### src/rtl/wave_pattern_gen.sv
// Tick-driven waveform sample generator with an IDLE/RUN/DONE burst FSM.
// Define WAVE_TRIANGLE_EN to build triangle mode; otherwise wave_sel 01 plays a sawtooth.
module wave_pattern_gen #(
    parameter int DATA_W  = 8,
    parameter int BURST_W = 16
) (
    input  logic               clk_freq1,
    input  logic               rst_key1,
    input  logic               freq_2,
    input  logic               enable,
    input  logic [1:0]         wave_sel,
    input  logic [DATA_W-1:0]  step,
    input  logic [BURST_W-1:0] burst_len,
    output logic [DATA_W-1:0]  sample,
    output logic               sample_valid,
    output logic               busy,
    output logic               done
);
    localparam logic [DATA_W-1:0] MAX_VAL = '1;

    typedef enum logic [1:0] {ST_IDLE, ST_RUN, ST_DONE} state_t;

    state_t             state_reg, state_next;
    logic               freq_2_q, enable_q;
    logic               tick, start;
    logic               load, emit;
    logic [1:0]         mode_reg, mode_load;
    logic [DATA_W-1:0]  step_reg, acc_reg, sample_reg, wave_sample;
    logic [DATA_W-1:0]  square_bits;
    logic [BURST_W-1:0] burst_reg, cnt_reg, cnt_inc;
    logic               valid_reg;

    assign tick    = freq_2 & ~freq_2_q;
    assign start   = enable & ~enable_q;
    assign cnt_inc = cnt_reg + BURST_W'(1);

    generate
        for (genvar gi = 0; gi < DATA_W; gi++) begin : g_square
            assign square_bits[gi] = acc_reg[DATA_W-1];
        end
    endgenerate

`ifdef WAVE_TRIANGLE_EN
    logic [DATA_W-1:0] tri_reg, tri_next;
    logic              dir_reg, dir_next;   // 0 = rising, 1 = falling

    assign mode_load = wave_sel;

    always_comb begin
        tri_next = tri_reg;
        dir_next = dir_reg;
        if (!dir_reg) begin
            if (tri_reg > MAX_VAL - step_reg) begin
                tri_next = MAX_VAL;
                dir_next = 1'b1;
            end else begin
                tri_next = tri_reg + step_reg;
            end
        end else begin
            if (tri_reg < step_reg) begin
                tri_next = '0;
                dir_next = 1'b0;
            end else begin
                tri_next = tri_reg - step_reg;
            end
        end
    end

    always_ff @(posedge clk_freq1 or posedge rst_key1) begin
        if (rst_key1) begin
            tri_reg <= '0;
            dir_reg <= 1'b0;
        end else if (load) begin
            tri_reg <= '0;
            dir_reg <= 1'b0;
        end else if (emit) begin
            tri_reg <= tri_next;
            dir_reg <= dir_next;
        end
    end
`else
    // Without the triangle datapath, mode 01 is folded onto the sawtooth at latch time.
    assign mode_load = (wave_sel == 2'b01) ? 2'b00 : wave_sel;
`endif

    always_comb begin
        case (mode_reg)
            2'b10:   wave_sample = square_bits;
            2'b11:   wave_sample = ~acc_reg;
`ifdef WAVE_TRIANGLE_EN
            2'b01:   wave_sample = tri_reg;
`endif
            default: wave_sample = acc_reg;
        endcase
    end

    // Abort (enable low) wins over a tick arriving in the same cycle.
    always_comb begin
        state_next = state_reg;
        load       = 1'b0;
        emit       = 1'b0;
        case (state_reg)
            ST_IDLE: begin
                if (start) begin
                    load       = 1'b1;
                    state_next = ST_RUN;
                end
            end
            ST_RUN: begin
                if (!enable) begin
                    state_next = ST_IDLE;
                end else if (tick) begin
                    emit = 1'b1;
                    if ((burst_reg != '0) && (cnt_inc == burst_reg))
                        state_next = ST_DONE;
                end
            end
            ST_DONE: state_next = ST_IDLE;
            default: state_next = ST_IDLE;
        endcase
    end

    always_ff @(posedge clk_freq1 or posedge rst_key1) begin
        if (rst_key1) begin
            state_reg  <= ST_IDLE;
            freq_2_q   <= 1'b0;
            enable_q   <= 1'b0;
            mode_reg   <= 2'b00;
            step_reg   <= '0;
            burst_reg  <= '0;
            acc_reg    <= '0;
            cnt_reg    <= '0;
            sample_reg <= '0;
            valid_reg  <= 1'b0;
        end else begin
            state_reg <= state_next;
            freq_2_q  <= freq_2;
            enable_q  <= enable;
            valid_reg <= emit;
            if (load) begin
                mode_reg  <= mode_load;
                step_reg  <= (step == '0) ? DATA_W'(1) : step;
                burst_reg <= burst_len;
                acc_reg   <= '0;
                cnt_reg   <= '0;
            end else if (emit) begin
                sample_reg <= wave_sample;
                acc_reg    <= acc_reg + step_reg;
                cnt_reg    <= cnt_inc;
            end
        end
    end

    assign sample       = sample_reg;
    assign sample_valid = valid_reg;
    assign busy         = (state_reg == ST_RUN);
    assign done         = (state_reg == ST_DONE);
endmodule
### config.mk
export PLATFORM = asap7
export DESIGN_NAME = wave_pattern_gen
export DESIGN_NICKNAME = d
export VERILOG_FILES = /design/src/rtl/wave_pattern_gen.sv
export SDC_FILE = /design/constraint.sdc
export NUM_CORES = 1
export LEC_CHECK = 0
export BUFFER_PORTS_ARGS = -buffer_cell BUFx2_ASAP7_75t_R
export CAP_MARGIN = 40
export CORE_UTILIZATION = 52
export CORNER = BC
export DETAILED_ROUTE_END_ITERATION = 10
export PLACE_DENSITY = 0.73
export SYNTH_ARGS = -nofsm -noshare
export SYNTH_HDL_FRONTEND = slang
export SYNTH_SLANG_ARGS = --single-unit
### constraint.sdc
# times in ps, capacitances in fF
create_clock -name clk_freq1 -period 730 [get_ports clk_freq1]
set_input_delay 146 -clock clk_freq1 [delete_from_list [all_inputs] [get_ports clk_freq1]]
set_output_delay 146 -clock clk_freq1 [all_outputs]
set_load 1 [all_outputs]
==> summary.txt, run 1 <==
Worst hold path cell count = 1
DRT iter0 DRCs = 112
Fraction of the mapped netlist area in simple logic gates = 0.208
DP HPWL = 725 um
Final setup vio count = 0
Number of library cell types mapped by synthesis = 36
Final hold viol count = 0
Layout Nets = 516
Area leader, netlist = DFFASRHQNx1
Post-CTS Hold Fix Bufs = 0
Routed Antenna Nets = 0
YS warnings = 1
# DRC = 0
FF+latch count, synth = 63
Fill cell count = 549
Total power = 431 uW
Mapped Cells = 387
Share of cells above drive strength 1 = 0.333
Num ports = 41
Reg2reg setup slack = 386 ps
Adder-Cell Fraction of Synth Area = 0.0234
Commonest cells after routing, fill and taps aside = DFFASRHQNx1, TIEHIx1, BUFx2
Leakage power = 0.0312 uW
Worst-Margin Slew = 146 ps
Diode count = 0
Clock latency on the worst-skew pair = 47 ps
PortBufs = 40
Worst Hold Class = flip-flop to flip-flop
CTS root buffer = BUFx2
Most Frequent Cell on Critical Path = AND2x2
Area of the multi-input gates = 27.0 um2
Highest metal used = M5
Post-synthesis async set-or-reset flop share = 1.00
Post-synth top area share = 0.436
Initial Util = 0.537
First-pass GRT wire length = 1.66 mm
WL/cell = 1.78 um
All-Layer GR Usage = 0.0852
Syn Std Cell Area = 54.8 um2
Post-synthesis compound-gate area fraction = 0.215
Worst-path cell chain = BUFx2 > AND2x2 > AND2x2 > NAND3x1 > INVx1 > BUFx3 > AND2x2 > OR3x1 > AND2x2
Largest cells by area after synthesis = DFFASRHQNx1, OA21x2, AO21x1
Clock slew at the register clock pins of the worst setup and hold paths = 23 ps
M4 Routed Length = 90 um
Slowest-stage cell, CP = INVx1
Max-Cap Viols = 0
Largest net degree at the start of global routing = 42
Vias per cell = 6.77
Vias in the first global route = 3,521
Status = complete, no violations
CTS tree = done
Crit path launch type = primary input
Pins Over Slew Limit = 0
Period utilization = 0.544
Req. time, crit path = 774 ps
Setup bufs post-CTS = 0
Post-synthesis xor/xnor area fraction = 0.0469
R2r startpoint = state_reg[0]
Seq. cell area = 23.9 um2
Crit-path max cell delay = 70 ps
CTS buffer count = 9
Fin crit period = 397 ps
WL final = 998 um
Hold Path Origin = step_reg[0]
Max IR drop VDD = 0.00277 V
Crit path max fanout = 25
Kind of end point of the critical path = flip-flop
Pwr per Cell Area = 6840 nW/um2
RD Place Congestion = 0.527
R2R depth = 8
Vias = 3,792
Syn Area/Cell = 0.142 um2
Die Y = 12.3 um
RSZ-0062 raised after global routing = no
CTS max path bufs = 2
Core box area = 102 um2
Clk sink count = 63
Rel. slew slack = 0.544
F_max = 2520 MHz
Setup tns final = 0 ps
FP Rows = 37
Grt ovf = 0
Clock Skew = 4.19 ps
DRT Pass-1 Iters = 4
Synth Flop Type = DFFASRHQNx1
Post-CTS sizing = 0
Die area = 150 um2
Area growth from synthesis to layout = 15.0%
DIE WIDTH = 12.3 um
M3 Wirelength = 481 um
Worst Setup SP = enable
Critical setup path kind = primary input to flip-flop
M2 wire length = 395 um
Critical Path AT = 440 ps
Largest family of logic cells by synthesized area = compound AO/OA/AOI/OAI gates
CTS H-Tree Depth = 3
Sequential area share after synthesis = 0.436
[through the flow]
step	cells	hold WS [ps]	area (um2)	util	setup WS (ps)
floorplan	449	44.3	57.5	-	419
global placement	543	46.1	60.9	0.598	287
detailed placement	544	47.2	61.3	0.601	284
CTS	560	47.5	63.0	0.618	333
global route	560	49.3	63.0	0.618	327
finish	560	46.9	63.0	0.618	333
[layout make-up]
cell class | count | area share
Clock buffer | 13 | 0.0234
Clock inverter | 3 | 0.00417
Inverter | 47 | 0.0329
Multi-Input combinational cell | 254 | 0.428
Sequential cell | 63 | 0.379
Tap cell | 74 | 0.0343
Tie cell | 63 | 0.0437
Timing Repair Buffer | 43 | 0.0542
[synth_stat cells (2+ instances only)]
master,instances
AND4x1,4
AND3x1,18
OR4x2,2
OR2x2,13
AO21x1,33
NOR2x1,5
AO32x1,3
MAJx2,2
NAND3x1,3
AND2x2,10
XOR2x2,3
XNOR2x2,13
NOR3x1,2
DFFASRHQNx1,63
FAx1,5
OR4x1,7
OA21x2,45
INVx1,47
AOI21x1,3
OAI21x1,17
BUFx2,19
OR3x1,18
BUFx6f,2
AND5x1,3
OA211x2,9
NAND2x1,28
[kinds of logic after synthesis]
kind of cell / count (synthesis)
XOR/XNOR: 16
buffers and inverters: 69
flip-flops: 63
other: 1
AND/OR/NAND/NOR: 118
AO/OA/AOI/OAI: 113
adder cells (fa/ha/maj): 7
[worst max-delay path, delay by kind of cell]
family	cells	cell delay [ps]
buf+inv	3	126
simple gates	6	163
[report_power, final]
group          total [uW]  internal [uW]  switching (uW)
sequential            177            142            35.7
clock                 101           49.8            51.2
combinational         152           87.8            64.5
[path summary, 6_finish.rpt]
check / endpoint
worst min register to register: step_reg[0]
min in group asynchronous: sample[3]
worst min-delay path: step_reg[0]
max in group asynchronous: burst_reg[3]
worst max-delay path: cnt_reg[1]
worst max register to register: cnt_reg[1]
[metal layers]
metal  global-route usage  up-vias
M6                      0        0
M2                  0.205     2117
M5                 0.0279        0
M7                      0        -
M3                  0.163      219
M4                 0.0230       28
M1                      -     1428
Power figures use the tool's default switching activity.
==> run 2: changes to the inputs <==
PLACE_DENSITY = 0.76   (was 0.73)
clock period = 340 ps   (was 730 ps; I/O delays follow)
==> summary.txt, run 2 (synthesized netlist as in run 1, its figures left out) <==
CTS max path bufs = 2
M4 Routed Length = 105 um
Hold EP = enable_q
Hold Path Origin = enable
DP HPWL = 710 um
Area growth from synthesis to layout = 15.2%
Num ports = 41
Final worst slack = 43.2 ps
Clock Skew = 3.54 ps
Fill cell count = 569
Final hold viol count = 0
Total power = 896 uW
Clock slew at the register clock pins of the worst setup and hold paths = 24 ps
Clk sink count = 63
FP Rows = 37
GRT M2 Usage = 0.206
DRT Pass-1 Iters = 4
Crit path launch type = flip-flop
DIE WIDTH = 12.3 um
Pins Over Slew Limit = 0
M3 Usage GRT = 0.153
Pwr per Cell Area = 14,200 nW/um2
Worst Setup SP = step_reg[0]
Setup Slack @ Placement = 48.6 ps
Commonest cells after routing, fill and taps aside = DFFASRHQNx1, TIEHIx1, BUFx2
PortBufs = 40
WL/cell = 1.73 um
CTS buffer count = 9
Die Y = 12.3 um
Post-CTS Hold Fix Bufs = 0
R2r startpoint = step_reg[0]
Vias in the first global route = 3,494
# DRC = 0
Slowest-stage cell, CP = DFFASRHQNx1
Vias per cell = 6.76
Worst-Margin Slew = 120 ps
Setup tns final = 0 ps
F_max = 3370 MHz
Clock latency on the worst-skew pair = 45 ps
Clock power share = 0.207
Period utilization = 0.873
CTS root buffer = BUFx2
Core box area = 102 um2
R2R depth = 12
CTS tree = done
Crit path max fanout = 4
Post-CTS sizing = 0
Global routing usage on M4 = 0.0313
Req. time, crit path = 373 ps
Post-layout util = 0.619
Critical Path AT = 329 ps
Rel. slew slack = 0.626
Switching fraction of total power = 0.353
Most Frequent Cell on Critical Path = FAx1
Grt ovf = 0
Leakage power = 0.0315 uW
Reg power frac = 0.421
Crit-path max cell delay = 56 ps
Switching power = 316 uW
Share of cells above drive strength 1 = 0.337
Worst-path cell chain = OR2x2 > FAx1 > INVx1 > FAx1 > FAx1 > INVx1 > FAx1 > MAJx2 > MAJx2 > XNOR2x2 > AO21x1 > OA21x2
Critical setup path kind = flip-flop to flip-flop
Worst hold path cell count = 1
Initial Util = 0.537
Vias = 3,804
RSZ-0062 raised after global routing = no
Comb pwr share = 0.371
Max IR drop VDD = 0.00524 V
Fin crit period = 297 ps
Layout Nets = 520
Kind of end point of the critical path = flip-flop
First-pass GRT wire length = 1.64 mm
Critical R2R Capture = acc_reg[7]
CTS H-Tree Depth = 3
Max-Cap Viols = 0
Setup bufs post-CTS = 0
All-Layer GR Usage = 0.0834
WL final = 973 um
Worst hold margin = 19.1 ps
Internal power = 579 uW
DRT iter0 DRCs = 92
Die area = 150 um2
M3 Wirelength = 449 um
M2 wire length = 392 um
Largest net degree at the start of global routing = 37
Diode count = 0
Reg2reg setup slack = 43 ps
Final setup vio count = 0
Status = complete, no violations
Most used routing layer = M2
Routed Antenna Nets = 0
RD Place Congestion = 0.553
Worst Hold Class = primary input to flip-flop
==> run 2: cell types whose count changed in the layout (fill, tap and decap cells not counted) <==
cell / delta
BUFx2: +2
BUFx6f: +1
INVx5: -1
BUFx8: -2
BUFx3: +3
==> run 2: layout make-up <==
type	count	area, um2	area share
Multi-Input combinational cell	254	27.0	0.428
Sequential cell	63	23.9	0.378
Timing Repair Buffer	47	3.82	0.0605
Tie cell	63	2.76	0.0437
Tap cell	74	2.16	0.0342
Inverter	47	2.07	0.0328
Clock buffer	13	1.27	0.0201
Clock inverter	2	0.160	0.00254
==> run 2: metal layers <==
layer,vias to the layer above,part of all wire
M1,1435,-
M4,27,0.11
M7,-,0
M5,0,0.027
M2,2107,0.40
M6,0,0
M3,235,0.46
==> run 2: worst max-delay path: cells and delay by family, from the launching register on <==
kind            cells  cell delay (ps)
flops               1               56
xor+xnor            1               22
simple gates        1               25
compound gates      2               28
fa+ha+maj           6              126
buf+inv             2               26
==> run 2: how the worst max path moves through the flow <==
stage                      end
global route        acc_reg[7]
floorplan           acc_reg[7]
detailed placement  acc_reg[7]
CTS                 acc_reg[7]
finish              acc_reg[7]
global placement    acc_reg[7]
==> run 2: metrics by stage <==
stage	std cells	instance area, um2
6_report	563	63.1
3_5_place_dp	548	61.7
3_3_place_gp	547	61.4
2_1_floorplan	449	57.5
5_1_grt	563	63.1
4_1_cts	563	63.1
==> run 2: power groups by stage <==
stage	Clock (uW)	Combinational [uW]	Sequential, uW
floorplan	0	320	355
global placement	0	327	384
detailed placement	0	331	385
CTS	188	333	377
global route	198	349	382
finish	186	332	377
==> run 3: changes to the inputs <==
CELL_PAD_IN_SITES_DETAIL_PLACEMENT = 0   (was not set)
CELL_PAD_IN_SITES_GLOBAL_PLACEMENT = 1   (was not set)
CORE_UTILIZATION = 44   (was 52)
PLACE_DENSITY = not set   (was 0.76)
PLACE_DENSITY_LB_ADDON = 0.1   (was not set)
==> summary.txt, run 3 (synthesized netlist as in run 1, its figures left out) <==
Status = complete, no violations
Leakage power = 0.0315 uW
Critical Path AT = 327 ps
Post-CTS Hold Fix Bufs = 0
Vias = 3,763
Crit-path max cell delay = 55 ps
Clock slew at the register clock pins of the worst setup and hold paths = 16 ps
Worst Setup SP = acc_reg[0]
Slowest-stage cell, CP = DFFASRHQNx1
Crit-path leading delay family = adder cells
Share of cells above drive strength 1 = 0.337
Most Frequent Cell on Critical Path = FAx1
CTS H-Tree Depth = 3
Fin crit period = 292 ps
Initial Util = 0.445
Post-CTS sizing = 0
Clk sink count = 63
Final setup vio count = 0
All-Layer GR Usage = 0.0753
CTS buffer count = 9
Worst-Margin Slew = 107 ps
Grt ovf = 0
Max-Cap Viols = 0
Reg power frac = 0.414
F_max = 3420 MHz
Core box area = 123 um2
Routed Antenna Nets = 0
CTS root buffer = BUFx4
Pwr per Cell Area = 14,400 nW/um2
Internal power = 592 uW
WL/cell = 1.78 um
Pins Over Slew Limit = 0
Vias per cell = 6.59
Num ports = 41
Critical setup path kind = flip-flop to flip-flop
R2R depth = 12
Setup bufs post-CTS = 0
Vias in the first global route = 3,434
Switching power = 323 uW
Comb pwr share = 0.361
Period utilization = 0.860
Clock power share = 0.224
DIE WIDTH = 13.2 um
R2r startpoint = acc_reg[0]
Switching fraction of total power = 0.353
CTS max path bufs = 2
Worst-path cell chain = OR2x2 > FAx1 > INVx1 > FAx1 > FAx1 > INVx1 > FAx1 > MAJx2 > MAJx2 > XNOR2x2 > AO21x1 > OA21x2
Reg2reg setup slack = 48 ps
Max IR drop VDD = 0.00730 V
Diode count = 0
Clock Skew = 2.82 ps
Req. time, crit path = 374 ps
Setup tns final = 0 ps
Worst Hold Class = primary input to flip-flop
Kind of end point of the critical path = flip-flop
First-pass GRT wire length = 1.67 mm
Critical R2R Capture = acc_reg[7]
Crit path launch type = flip-flop
WL final = 1.02 mm
Layout Nets = 519
Commonest cells after routing, fill and taps aside = DFFASRHQNx1, TIEHIx1, INVx1
DRT iter0 DRCs = 90
Largest net degree at the start of global routing = 35
RD Place Congestion = 0.520
Worst hold margin = 19.1 ps
Crit path max fanout = 5
Final hold viol count = 0
DRT Pass-1 Iters = 4
PortBufs = 40
# DRC = 0
FP Rows = 41
Critical path endpoint = acc_reg[7]
DP HPWL = 737 um
CTS tree = done
Die Y = 13.2 um
Clock latency on the worst-skew pair = 47 ps
Die area = 173 um2
Area growth from synthesis to layout = 15.9%
Rel. slew slack = 0.666
Worst Path Buf+Inv = 2
Critical path depth = 12
RSZ-0062 raised after global routing = no
## run 3: changes by cell type in the layout (fill, tap and decap cells not counted), sizes merged
cell and delta:
BUF -3, INV +3
## run 3: per-layer routing
layer  track usage  routed length [um]  vias to the layer above
M5          0.0320                  31                        0
M3           0.133                 456                      153
M6               0                   0                        0
M4          0.0225                  62                       29
M1               -                   -                     1433
M7               0                   0                        -
M2           0.187                 467                     2148
## run 3: worst register-to-register path, delay by kind of cell, from the launching register on
family / cells / stage delay, ps
adders and majority gates: 6 / 125
DFF: 1 / 55
AOI/OAI and AO/OA: 2 / 29
buffers and inverters: 2 / 26
and+or+nand+nor: 1 / 24
xor gates and xnor gates: 1 / 22
## run 3: final cells by class
cell class              instances  area (um2)
tie cells                      63        2.76
multi-input cells             254        27.0
repair buffers                 46        3.73
flip-flops and latches         63        23.9
well taps                      82        2.39
inverters                      47        2.07
clock inverters                 5       0.379
fillers                       698        59.7
clock buffers                  11        1.27
## run 3: power groups by stage
stage	Clock, uW	Combinational, uW	Sequential, uW
finish	205	331	379
detailed placement	0	332	385
CTS	210	333	379
global placement	0	329	385
floorplan	0	320	355
global route	220	348	384
## run 3: through the flow
step | cell area, um2 | cells | power, uW | util | setup slack [ps]
finish | 63.5 | 571 | 915 | 0.515 | 47.6
global route | 63.5 | 571 | 951 | 0.515 | 33.2
CTS | 63.5 | 571 | 922 | 0.515 | 46.2
detailed placement | 61.8 | 555 | 717 | 0.502 | 49.0
global placement | 61.5 | 554 | 714 | 0.499 | 51.9
floorplan | 57.5 | 449 | 674 | - | 56.9
## run 3: how the worst min path moves through the flow
stage / from / to / slack, ps / cells past startpoint
2_1_floorplan: step_reg[0] / step_reg[0] / 44 / 1
3_3_place_gp: step_reg[0] / step_reg[0] / 46 / 1
3_5_place_dp: step_reg[0] / step_reg[0] / 46 / 1
4_1_cts: enable / enable_q / 17 / 1
5_1_grt: enable / enable_q / 15 / 1
6_report: enable / enable_q / 19 / 1
